**src/rtl/sum_bit_serializer.sv**
```systemverilog
`default_nettype none
// ============================================================================
// Module      : sum_bit_serializer
// Description : Captures a DATA_W-bit sum plus carry and plays it out one bit
//               per BIT_PERIOD clocks on a single pin. The frame is a start
//               marker, the data bits LSB first with the carry last, an
//               optional even-parity bit, and a stop bit.
//               Optional macro: SERIAL_PARITY_EN (adds the PARITY bit).
// Revision    : 1.0 - initial release
// ============================================================================
module sum_bit_serializer #(
    parameter int DATA_W     = 32,
    parameter int BIT_PERIOD = 1251
) (
    input  logic              clk,
    input  logic              rst_n,
    input  logic              in_valid,
    output logic              in_ready,
    input  logic [DATA_W-1:0] in_data,
    input  logic              in_carry,
    output logic              led,
    output logic              busy,
    output logic              done
);

    localparam int CNT_W = (BIT_PERIOD > 1) ? $clog2(BIT_PERIOD) : 1;
    localparam int IDX_W = $clog2(DATA_W + 1);
    localparam logic [CNT_W-1:0] c_last_cnt = CNT_W'(BIT_PERIOD - 1);
    localparam logic [IDX_W-1:0] c_last_idx = IDX_W'(DATA_W);

    typedef enum logic [2:0] {
        S_IDLE   = 3'd0,
        S_START  = 3'd1,
        S_DATA   = 3'd2,
`ifdef SERIAL_PARITY_EN
        S_PARITY = 3'd3,
`endif
        S_STOP   = 3'd4
    } state_t;

    state_t            state_q, state_d;
    logic [CNT_W-1:0]  cnt_q, cnt_d;
    logic [IDX_W-1:0]  idx_q, idx_d;
    logic [DATA_W:0]   sh_q, sh_d;
    logic              led_q, led_d;
    logic              done_q, done_d;
    logic              w_period_end;
`ifdef SERIAL_PARITY_EN
    logic              par_q, par_d;
`endif

    assign w_period_end = (cnt_q == c_last_cnt);

    always_comb begin
        state_d = state_q;
        cnt_d   = cnt_q;
        idx_d   = idx_q;
        sh_d    = sh_q;
`ifdef SERIAL_PARITY_EN
        par_d   = par_q;
`endif
        if (state_q != S_IDLE) begin
            cnt_d = w_period_end ? '0 : cnt_q + CNT_W'(1);
        end

        case (state_q)
            S_IDLE: begin
                cnt_d = '0;
                if (in_valid) begin
                    state_d = S_START;
                    sh_d    = {in_carry, in_data};
`ifdef SERIAL_PARITY_EN
                    par_d   = ^{in_carry, in_data};
`endif
                end
            end
            S_START: begin
                if (w_period_end) begin
                    state_d = S_DATA;
                    idx_d   = '0;
                end
            end
            S_DATA: begin
                if (w_period_end) begin
                    sh_d = sh_q >> 1;
                    if (idx_q == c_last_idx) begin
`ifdef SERIAL_PARITY_EN
                        state_d = S_PARITY;
`else
                        state_d = S_STOP;
`endif
                    end else begin
                        idx_d = idx_q + IDX_W'(1);
                    end
                end
            end
`ifdef SERIAL_PARITY_EN
            S_PARITY: begin
                if (w_period_end) begin
                    state_d = S_STOP;
                end
            end
`endif
            S_STOP: begin
                if (w_period_end) begin
                    state_d = S_IDLE;
                end
            end
            default: begin
                state_d = S_IDLE;
            end
        endcase

        // Output decode uses the next state so led/done are registered yet
        // line up with the state they belong to.
        led_d = 1'b0;
        case (state_d)
            S_START:  led_d = 1'b1;
            S_DATA:   led_d = sh_d[0];
`ifdef SERIAL_PARITY_EN
            S_PARITY: led_d = par_d;
`endif
            default:  led_d = 1'b0;
        endcase
        done_d = (state_d == S_STOP) && (cnt_d == c_last_cnt);
    end

    always_ff @(posedge clk or negedge rst_n) begin
        if (!rst_n) begin
            state_q <= S_IDLE;
            cnt_q   <= '0;
            idx_q   <= '0;
            sh_q    <= '0;
            led_q   <= 1'b0;
            done_q  <= 1'b0;
`ifdef SERIAL_PARITY_EN
            par_q   <= 1'b0;
`endif
        end else begin
            state_q <= state_d;
            cnt_q   <= cnt_d;
            idx_q   <= idx_d;
            sh_q    <= sh_d;
            led_q   <= led_d;
            done_q  <= done_d;
`ifdef SERIAL_PARITY_EN
            par_q   <= par_d;
`endif
        end
    end

    assign led      = led_q;
    assign done     = done_q;
    assign busy     = (state_q != S_IDLE);
    assign in_ready = (state_q == S_IDLE);

endmodule
`default_nettype wire

```
**config.mk**
```make
export PLATFORM = ihp-sg13g2
export DESIGN_NAME = sum_bit_serializer
export DESIGN_NICKNAME = d
export VERILOG_FILES = /design/src/rtl/sum_bit_serializer.sv
export SDC_FILE = /design/constraint.sdc
export NUM_CORES = 1
export LEC_CHECK = 0
export BUFFER_PORTS_ARGS = -buffer_cell sg13g2_buf_2
export CAP_MARGIN = 10
export CORE_MARGIN = 20
export CORE_UTILIZATION = 35
export CTS_CLUSTER_DIAMETER = 80
export DETAILED_ROUTE_END_ITERATION = 10
export PLACE_DENSITY_LB_ADDON = 0.25
export REMOVE_ABC_BUFFERS = 1
export SLEW_MARGIN = 30
export SYNTH_ARGS = -nofsm -noshare
export SYNTH_HDL_FRONTEND = slang
export SYNTH_SLANG_ARGS = --single-unit
```
**constraint.sdc**
```tcl
create_clock -name clk -period 4.05 [get_ports clk]
set_clock_uncertainty 0.1 [all_clocks]
set_input_delay 0.2025 -clock clk [delete_from_list [all_inputs] [get_ports clk]]
set_output_delay 0.2025 -clock clk [all_outputs]
set_load 0.005 [all_outputs]
```
# Word level (Yosys, flattened, before mapping)
# Cells that the tools add are included.
[totals]
ff_bits = 55
out_inout_bits = 4
wordCells = 46
[classes]
add_sub_neg = 2
eq_ne = 13
n_mux = 17
reduce_logical = 7
[op_table]
columns = ["operator", "count"]
rows = [
  ["$mux W33", 2],
  ["$pmux W33 S2", 1],
  ["$mux W11", 3],
  ["$eq A11 B11 Y1 const B", 2],
  ["$mux W6", 3],
  ["$mux W3", 5],
  ["$pmux W3 S4", 1],
  ["$pmux W6 S2", 1],
  ["$add A11 B1 Y11 const B", 1],
  ["$ne A2 B2 Y1 const B", 4],
  ["$add A6 B1 Y6 const B", 1],
  ["$eq A3 B1 Y1 const B", 2],
  ["$eq A3 B2 Y1 const B", 2],
  ["$eq A3 B3 Y1 const B", 2],
  ["$eq A6 B6 Y1 const B", 1],
  ["$reduce_and A4 Y1", 1],
  ["$reduce_bool A2 Y1", 2],
  ["$logic_not A3 Y1", 1],
  ["$reduce_and A3 Y1", 1],
  ["$reduce_bool A3 Y1", 1],
  ["$pmux W1 S2", 1],
  ["$logic_and A1 B1 Y1", 1],
]

# Depth between registers and ports, before layout
# Gate-level depths: netlist of the first run.
[depth]
ltp_word = 6
mapped_depth = 8
depth_no_buf = 5

# Least setup slack after synthesis of the first run
# Ideal clock, no wire load.
[synth_path]
path_kind = "reg-to-reg"
from = "register cnt_q[4]"
to = "register idx_q[1]"
arrival_time_ps = 1198
required_ps = 3831
setup_slack_ps = 2633
stages_incl_launch_ff = 6
period_less_slack_ps = 1417
cell_sequence = "dfrbpq_1 > or4_1 > nor4_2 > nor2b_2 > nand3_1 > a21o_1"
[synth_via]
elab_chain_len = 3
[synth_lines]
columns = ["item", "line_no", "text"]
rows = [
  ["start: declaration", "42", "logic [CNT_W-1:0] cnt_q, cnt_d;"],
  ["start signal: assignment", "141", "cnt_q <= cnt_d;"],
  ["$eq A11 B11 Y1 *", "52", "assign w_period_end = (cnt_q == c_last_cnt);"],
  ["$ne A2 B2 Y1 (no source line)", "-", ""],
  ["$reduce_and A4 Y1 (no source line) *", "-", ""],
  ["end signal: assignment", "142", "idx_q <= idx_d;"],
  ["end: declaration", "43", "logic [IDX_W-1:0] idx_q, idx_d;"],
]
# Mark *: on every way between the ends. The rest lies on a longest branch, timed or not.
# A chain may end at the register's enable or synchronous reset.

# Final worst setup path of the first run
[layout_path]
from = "register cnt_q[4]"
to = "register sh_q[16]"
[layout_via]
elab_chain_len = 3
[layout_lines]
columns = ["item", "line_no", "text"]
rows = [
  ["$eq A11 B11 Y1", "52", ""],
  ["$ne A2 B2 Y1 (no source line)", "-", ""],
  ["$reduce_and A3 Y1 (no source line)", "-", ""],
  ["end signal: assignment", "133", "sh_q <= '0;"],
  ["end signal: assignment", "143", "sh_q <= sh_d;"],
  ["end: declaration", "44", "logic [DATA_W:0] sh_q, sh_d;"],
]
# No other way between the ends.

==> results.json, run 1 <==
{
  "status": "completed",
  "worstReg2RegEnd": "sh_q[16]$_DFFE_PN0P_",
  "grt_pass1_vias": 2039,
  "vdd_ir_drop_max_mv": 2.313,
  "io_buffers": 39,
  "num_rows": 29,
  "cts_resized": 0,
  "relSlewSlack_pct": 86.36,
  "htreeDepth": 3,
  "grt_pass1_wl_um": 12790,
  "synthToLayoutAreaGrowth_pct": 10.43,
  "fillers": 808,
  "fin_crit_sh_pct": 48.79,
  "cts_sinks": 55,
  "post-route-util_pct": 40.92,
  "metal4WireLength_um": 104,
  "p_leak_nw": 482.4,
  "ant_nets": 0,
  "synth_area_leaders": "dfrbpq_1 (58%), nand2_1 (11%), a22oi_1 (7.2%)",
  "dieArea_um2": 24220,
  "r2r_cells": 9,
  "synth-seq-cells": 55,
  "die_x_um": 155.6,
  "fin_nets": 360,
  "num_vias": 1977,
  "initial_core_util_pct": 37.05,
  "numCtsBuffers": 9,
  "avgSynthCellArea_um2": 17.72,
  "drv_slew": 0,
  "wl_metal3_um": 3686,
  "r2r_start": "cnt_q[4]$_DFF_PN0_",
  "min_to": "sh_q[32]$_DFFE_PN0P_",
  "wl_um": 8181,
  "yosysTopAreaCell": "dfrbpq_1",
  "wl_per_cell_um": 25.33,
  "start_kind": "flop",
  "layout-drive-gt1-share_pct": 16.41,
  "ys_dominant_reg_cell": "dfrbpq_1",
  "synthCells": 264,
  "worstPathMaxFanout": 8,
  "clock_latency_ps": 240,
  "cts-root-buf": "buf_4",
  "netlist_area_um2": 4679,
  "antenna_found_initial": 0,
  "end_kind": "flop",
  "cp_data_required_time_ps": 4070,
  "dp_hpwl_um": 6218,
  "gr-total-overflow": 0,
  "power_density_nw_per_um2": 240.3,
  "finalHoldViolCount": 0,
  "hp-class": "input port to flop",
  "diodes": 0,
  "min_path_cells": 3,
  "min_from": "in_carry",
  "tns_ps": 0,
  "wirelength_metal2_um": 4383,
  "grt_max_degree": 9,
  "synth_warnings": 1,
  "seq_area_frac_synth_pct": 57.59,
  "r2r_slack_ps": 2070,
  "grt_usage_pct": 4.694,
  "vias_per_cell": 6.121,
  "fmax_ghz": 0.5061,
  "critical_path_class": "flop to flop",
  "drt_iter0_drc": 120,
  "worst_pin_slew_ps": 342.0,
  "synth_cell_types": 31,
  "cts_max_path_buffers": 2,
  "top_level_ports": 40,
  "rsz0062_at_grt": "false",
  "holdWs_ps": 37.30,
  "cts_setup_buffers": 0,
  "path_clk_slew_ps": 50,
  "remaining_drc_errors": 0,
  "yosys.area.top_type_share_pct": 57.59,
  "core_um2": 12630,
  "tapCellCount": 0,
  "setup_viol": 0,
  "drv_fanout": 0,
  "dpl-instance-area_um2": 5031,
  "power_mw": 1.242,
  "design_area_um2": 5167,
  "cts_tree": "done",
  "min_period_ps": 1976,
  "fp.dieH_um": 155.6,
  "worstPathArrival_ps": 1990,
  "ctsHoldBuffers": 0,
  "place_congestion": 0.5090,
  "maxCapViolCount": 0,
  "firstDrtPassIters": 4
}
[final cells by class]
type                    count  area [um^2]  area share [%]
flip-flops and latches     55         2694           52.14
multi-input cells         190         1782           34.48
repair buffers             63        528.0           10.22
clock buffers               9        130.6           2.528
inverters                   5        27.22          0.5267
clock inverters             1        5.443          0.1053
[worst max path at each step]
| stage | startpoint | endpoint | slack (ps) | cells past startpoint |
|---|---|---|---|---|
| 4_1_cts | cnt_q[4]$_DFF_PN0_ | sh_q[16]$_DFFE_PN0P_ | 2070 | 9 |
| 5_1_grt | cnt_q[4]$_DFF_PN0_ | sh_q[18]$_DFFE_PN0P_ | 1890 | 9 |
| 6_report | cnt_q[4]$_DFF_PN0_ | sh_q[16]$_DFFE_PN0P_ | 2070 | 9 |
| 3_5_place_dp | cnt_q[4]$_DFF_PN0_ | sh_q[16]$_DFFE_PN0P_ | 2080 | 9 |
| 2_1_floorplan | state_q[2]$_DFF_PN0_ | sh_q[10]$_DFFE_PN0P_ | 2310 | 5 |
| 3_3_place_gp | cnt_q[4]$_DFF_PN0_ | sh_q[25]$_DFFE_PN0P_ | 2130 | 9 |
[per-stage QoR]
stage / cells / setup WS [ps]
2_1_floorplan: 250 / 2311
6_report: 323 / 2074
3_5_place_dp: 313 / 2081
4_1_cts: 323 / 2066
3_3_place_gp: 313 / 2131
5_1_grt: 323 / 1885
[sequential cells by signal, indices dropped and copies added, names as in the netlist]
signal   flops
idx_q        6
state_q      3
led          1
done         1
cnt_q       11
sh_q        33
[power breakdown]
| part | internal [mW] | switching [mW] | total, mW |
|---|---|---|---|
| Combinational | 0.0586 | 0.0572 | 0.116 |
| Sequential | 0.880 | 0.0466 | 0.927 |
| Clock | 0.0829 | 0.116 | 0.199 |
[critical path: stages (launching register included)]
cell and delay, ps:
dfrbpq_1 230, or4_1 250, nor4_2 200, and2_1 200
buf_1 160, buf_1 190, buf_1 200, buf_1 200
a22oi_1 90, nand2_1 40
[cells by family after synthesis]
family / count (synthesis) / synth area share [%]
flops: 55 / 57.59
xor+xnor: 10 / 3.103
compound gates: 47 / 10.99
simple gates: 133 / 23.97
buf+inv: 19 / 4.344
[cell usage in the layout (no fill, tap or decap), drive strengths merged, types with 5 or more instances in the layout]
cell type   n
nor2       15
inv         6
dfrbpq     55
a21o        6
nor4        7
nand2      74
buf        72
xor2        7
nand3      11
a22oi      31
a21oi       5
[layer usage]
layer,vias to the layer above,share of wire [%],track usage (%)
Metal4,2,1.3,0
Metal3,31,45,7.729
Metal5,-,0.086,0
Metal2,869,54,11.48
Metal1,1075,-,-
[synthesized netlist by cell type (2+ instances only)]
| master | n |
|---|---|
| a21o_1 | 6 |
| a21oi_1 | 4 |
| a22oi_1 | 31 |
| and2_1 | 3 |
| and3_1 | 4 |
| and4_1 | 2 |
| buf_1 | 8 |
| buf_8 | 4 |
| dfrbpq_1 | 55 |
| inv_1 | 5 |
| nand2_1 | 73 |
| nand2b_1 | 3 |
| nand3_1 | 11 |
| nand3b_1 | 3 |
| nor2_1 | 15 |
| nor3_1 | 4 |
| nor4_1 | 6 |
| o21ai_1 | 4 |
| or2_1 | 3 |
| xnor2_1 | 3 |
| xor2_1 | 7 |
No activity file was read; power rests on OpenSTA's default activity.
==> inputs of run 2 (changes only) <==
==> constraint.sdc (replaced) <==
create_clock -name clk -period 1.6 [get_ports clk]
set_clock_uncertainty 0.1 [all_clocks]
set_input_delay 0.08 -clock clk [delete_from_list [all_inputs] [get_ports clk]]
set_output_delay 0.08 -clock clk [all_outputs]
set_load 0.005 [all_outputs]
==> results.json, run 2 (same netlist as run 1, synthesis figures left out) <==
{
  "worstPathCellList": "or4_1 -> nor4_2 -> buf_2 -> nor2b_2 -> nand3_1 -> a21o_1",
  "numCtsBuffers": 9,
  "grt_pass1_vias": 2304,
  "diodes": 0,
  "cp_data_required_time_ps": 1620,
  "setup_viol": 0,
  "power_density_nw_per_um2": 546.9,
  "firstDrtPassIters": 4,
  "tns_ps": 0,
  "reg_top3": "sh_q: 33 flops, cnt_q: 11 flops, idx_q: 6 flops",
  "top_level_ports": 40,
  "holdWs_ps": 54.73,
  "multi_input_area_um2": 1782,
  "wl_per_cell_um": 22.57,
  "path_clk_slew_ps": 50,
  "ant_nets": 0,
  "top_register": "sh_q",
  "fp.dieH_um": 155.6,
  "grtUsagemetal4_pct": 0,
  "initial_core_util_pct": 37.05,
  "drv_slew": 0,
  "cts-root-buf": "buf_4",
  "design_area_um2": 5839,
  "cts_tree": "done",
  "crit_buf_inv": 1,
  "num_vias": 2117,
  "dpl-instance-area_um2": 5147,
  "core_um2": 12630,
  "wl_um": 8307,
  "fin_nets": 405,
  "place_congestion": 0.5056,
  "min_period_ps": 1475,
  "r2r_slack_ps": 130,
  "vias_per_cell": 5.753,
  "cts_setup_buffers": 0,
  "start_kind": "flop",
  "end_kind": "flop",
  "rsz0062_at_grt": "false",
  "drt_iter0_drc": 114,
  "clock_latency_ps": 230,
  "fin_crit_sh_pct": 92.18,
  "num_rows": 29,
  "finalHoldViolCount": 0,
  "dp_cells": 324,
  "relSlewSlack_pct": 86.42,
  "grt_usage_pct": 4.876,
  "cp_top_family": "simple AND/OR/NAND/NOR gates",
  "critical_path_class": "flop to flop",
  "htreeDepth": 3,
  "antenna_found_initial": 0,
  "gr-total-overflow": 0,
  "grt_max_degree": 9,
  "fmax_ghz": 0.6780,
  "cts_max_path_buffers": 2,
  "max_stage_delay_ps": 230,
  "maxCapViolCount": 0,
  "cp_slowest_cell": "or4_1",
  "vdd_ir_drop_max_mv": 4.236,
  "dp_hpwl_um": 6136,
  "grt_use_metal2_pct": 11.82,
  "post-route-util_pct": 46.24,
  "synthToLayoutAreaGrowth_pct": 24.78,
  "grt.metal3_usage_pct": 8.108,
  "die_x_um": 155.6,
  "fillers": 737,
  "remaining_drc_errors": 0,
  "drv_fanout": 0,
  "status": "completed",
  "p_leak_nw": 459.8,
  "io_buffers": 39,
  "final-seq-area_um2": 2694,
  "cts_sinks": 55,
  "worstPathMaxFanout": 8,
  "worst_pin_slew_ps": 340.5,
  "final_common_cell": "nand2_1",
  "tapCellCount": 0,
  "final_cell_mix": "nand2_1 (73), dfrbpq_1 (55), buf_2 (46), dlygate4sd3_1 (34), a22oi_1 (31)",
  "worstPathArrival_ps": 1500,
  "layout-drive-gt1-share_pct": 16.85,
  "grt_pass1_wl_um": 13490,
  "largest_register_ff_count": 33,
  "hp-class": "input port to flop",
  "final_cell_count_no_fill": 368,
  "dieArea_um2": 24220,
  "top_usage_layer": "Metal2"
}
-- run 2: cell type report --
class,instances,area share (%)
Clock inverter,1,0.09323
Clock buffer,9,2.237
Multi-Input combinational cell,190,30.52
Sequential cell,55,46.15
Inverter,5,0.4661
Timing Repair Buffer,108,20.54
-- run 2: worst paths after layout --
check                                           from  depth (start not counted)              endpoint
worst min-delay path                      in_data[0]                          4     sh_q[0]$_DFF_PN0_
max in group asynchronous                      rst_n                          4   cnt_q[10]$_DFF_PN0_
worst max register to register    cnt_q[2]$_DFF_PN0_                          6  idx_q[5]$_DFFE_PN0P_
worst min register to register  sh_q[31]$_DFFE_PN0P_                          2  sh_q[31]$_DFFE_PN0P_
worst max-delay path              cnt_q[2]$_DFF_PN0_                          6  idx_q[5]$_DFFE_PN0P_
min in group asynchronous                      rst_n                          2  sh_q[20]$_DFFE_PN0P_
-- run 2: report_power, final --
part	switching (mW)	internal (mW)
Clock	0.274	0.209
Combinational	0.178	0.207
Sequential	0.0959	2.23
Total	0.547	2.65
-- run 2: worst min-delay path: cells and delay by family --
kind	cells	cell delay (ps)
and+or+nand+nor	1	100
AOI/OAI and AO/OA	2	120
buffers and inverters	1	60
-- run 2: stage by stage --
step	total power, mW	worst slack (ps)
3_3_place_gp	2.678	138.9
3_5_place_dp	2.691	87.47
6_report	3.193	125.1
2_1_floorplan	2.535	-139.0
5_1_grt	3.332	43.53
4_1_cts	3.219	75.93
-- run 2: timing repair --
item,CTS,global route
hold buffers,34,0
endpoints found under the setup margin,0,1
hold endpoints to repair,35,0
gates resized for setup,0,0
-- run 2: routing by layer --
| layer | wire length (um) | part of all wire, % |
|---|---|---|
| Metal2 | 4486 | 54 |
| Metal3 | 3708 | 45 |
| Metal5 | 0 | 0 |
| Metal4 | 111 | 1.3 |
==> inputs of run 3 (changes only) <==
--- a/config.mk
+++ b/config.mk
@@ -11,7 +11,7 @@
 export CORE_UTILIZATION = 35
 export CTS_CLUSTER_DIAMETER = 80
 export DETAILED_ROUTE_END_ITERATION = 10
-export PLACE_DENSITY_LB_ADDON = 0.25
+export PLACE_DENSITY = 0.58
 export REMOVE_ABC_BUFFERS = 1
 export SLEW_MARGIN = 30
 export SYNTH_ARGS = -nofsm -noshare
==> results.json, run 3 (same netlist as run 1, synthesis figures left out) <==
{
  "crit_path_start": "cnt_q[2]$_DFF_PN0_",
  "wl_um": 8428,
  "grt_max_degree": 9,
  "end_kind": "flop",
  "rsz0062_at_grt": "false",
  "start_kind": "flop",
  "r2r_cells": 7,
  "power_mw": 3.216,
  "num_vias": 2154,
  "maxCapViolCount": 0,
  "clock_latency_ps": 240,
  "r2r_slack_ps": 200,
  "final_common_cell": "nand2_1",
  "place_congestion": 0.5147,
  "core_um2": 12630,
  "gr-total-overflow": 0,
  "final_cell_mix": "nand2_1 (73), dfrbpq_1 (55), buf_2 (43), dlygate4sd3_1 (34), buf_1 (32)",
  "holdWs_ps": 49.93,
  "drv_slew": 0,
  "fmax_ghz": 0.7118,
  "tns_ps": 0,
  "multi_input_area_um2": 1782,
  "worstPathMaxFanout": 8,
  "hp-class": "input port to flop",
  "die_x_um": 155.6,
  "fp.dieH_um": 155.6,
  "top_usage_layer": "Metal2",
  "critical_path_class": "flop to flop",
  "min_path_cells": 4,
  "diodes": 0,
  "r2r_start": "cnt_q[2]$_DFF_PN0_",
  "layout-drive-gt1-share_pct": 15.45,
  "firstDrtPassIters": 4,
  "grt_pass1_wl_um": 13610,
  "cts_max_path_buffers": 2,
  "min_to": "sh_q[0]$_DFF_PN0_",
  "top_register": "sh_q",
  "final-seq-area_um2": 2694,
  "io_buffers": 39,
  "numCtsBuffers": 9,
  "initial_core_util_pct": 37.05,
  "path_clk_slew_ps": 50,
  "cts_tree": "done",
  "grt_pass1_vias": 2246,
  "dp_hpwl_um": 6203,
  "cts-root-buf": "buf_4",
  "setup_viol": 0,
  "grtUsagemetal4_pct": 0,
  "status": "completed",
  "vias_per_cell": 5.837,
  "drv_fanout": 0,
  "htreeDepth": 3,
  "relSlewSlack_pct": 86.58,
  "final_cell_count_no_fill": 369,
  "power_density_nw_per_um2": 552.8,
  "wl_per_cell_um": 22.84,
  "antenna_found_initial": 0,
  "fillers": 751,
  "dp_cells": 322,
  "post-route-util_pct": 46.06,
  "fin_nets": 406,
  "worstReg2RegEnd": "idx_q[4]$_DFFE_PN0P_",
  "finalHoldViolCount": 0,
  "worst_pin_slew_ps": 336.5,
  "vdd_ir_drop_max_mv": 4.521,
  "reg_top3": "sh_q: 33 flops, cnt_q: 11 flops, idx_q: 6 flops",
  "remaining_drc_errors": 0,
  "dieArea_um2": 24220,
  "synthToLayoutAreaGrowth_pct": 24.31,
  "fin_crit_sh_pct": 87.80,
  "tapCellCount": 0,
  "min_period_ps": 1405,
  "cts_resized": 0,
  "drt_iter0_drc": 79,
  "num_rows": 29,
  "p_leak_nw": 458.4,
  "cp_data_required_time_ps": 1630,
  "min_from": "in_data[0]",
  "cts_sinks": 55,
  "grt.metal3_usage_pct": 7.904,
  "grt_usage_pct": 4.893,
  "worstPathArrival_ps": 1430,
  "grt_use_metal2_pct": 12.16,
  "ant_nets": 0,
  "largest_register_ff_count": 33,
  "top_level_ports": 40
}
## run 3: changes by cell type in the layout (fill, tap and decap cells not counted)
cell / delta
buf_2: -3
buf_4: -1
buf_1: +6
buf_8: -1
## run 3: stage by stage
| stage | area, um^2 | setup slack [ps] |
|---|---|---|
| CTS | 5793 | 56.92 |
| global route | 5817 | 82.71 |
| floorplan | 4503 | -139.0 |
| detailed placement | 5102 | 78.12 |
| global placement | 5102 | 153.1 |
| finish | 5817 | 195.2 |
## run 3: where the power goes
| part | switching [mW] | internal (mW) | total [mW] |
|---|---|---|---|
| clock | 0.290 | 0.210 | 0.500 |
| combinational | 0.182 | 0.205 | 0.388 |
| sequential | 0.0993 | 2.23 | 2.33 |
## run 3: final cells by class
class                           instances  share of cell area, %
Inverter                                5                 0.4679
Sequential cell                        55                  46.32
Multi-Input combinational cell        190                  30.63
Clock buffer                            9                  2.246
Clock inverter                          1                0.09357
Timing Repair Buffer                  109                  20.24
## run 3: metal layers
metal   wire length (um)  vias to the layer above  part of all wire, %
Metal1                 -                     1170                    -
Metal4                33                        3                 0.39
Metal3              3761                       21                   45
Metal5                15                        -                 0.18
Metal2              4617                      960                   55
## run 3: worst max path at each step
stage                      endpoint  slack (ps)  cells after the start
6_report       idx_q[4]$_DFFE_PN0P_         200                      7
5_1_grt        sh_q[13]$_DFFE_PN0P_          80                      6
4_1_cts        sh_q[16]$_DFFE_PN0P_          60                      6
3_5_place_dp   sh_q[16]$_DFFE_PN0P_          80                      6
3_3_place_gp   sh_q[15]$_DFFE_PN0P_         150                      6
2_1_floorplan  sh_q[10]$_DFFE_PN0P_        -140                      5
## run 3: critical path: stages, from the launching register on
cell      delay, ps
dfrbpq_1        210
or4_1           230
nor4_2          100
buf_2           130
buf_1            80
nor2b_2         190
nand3_1         110
a21o_1          140
## run 3: repair_timing
| item | CTS | global route |
|---|---|---|
| endpoints found under the hold margin | 34 | 0 |
| hold buffers | 34 | 0 |
| endpoints found under the setup margin | 0 | 10 |
| setup buffers | 0 | 3 |
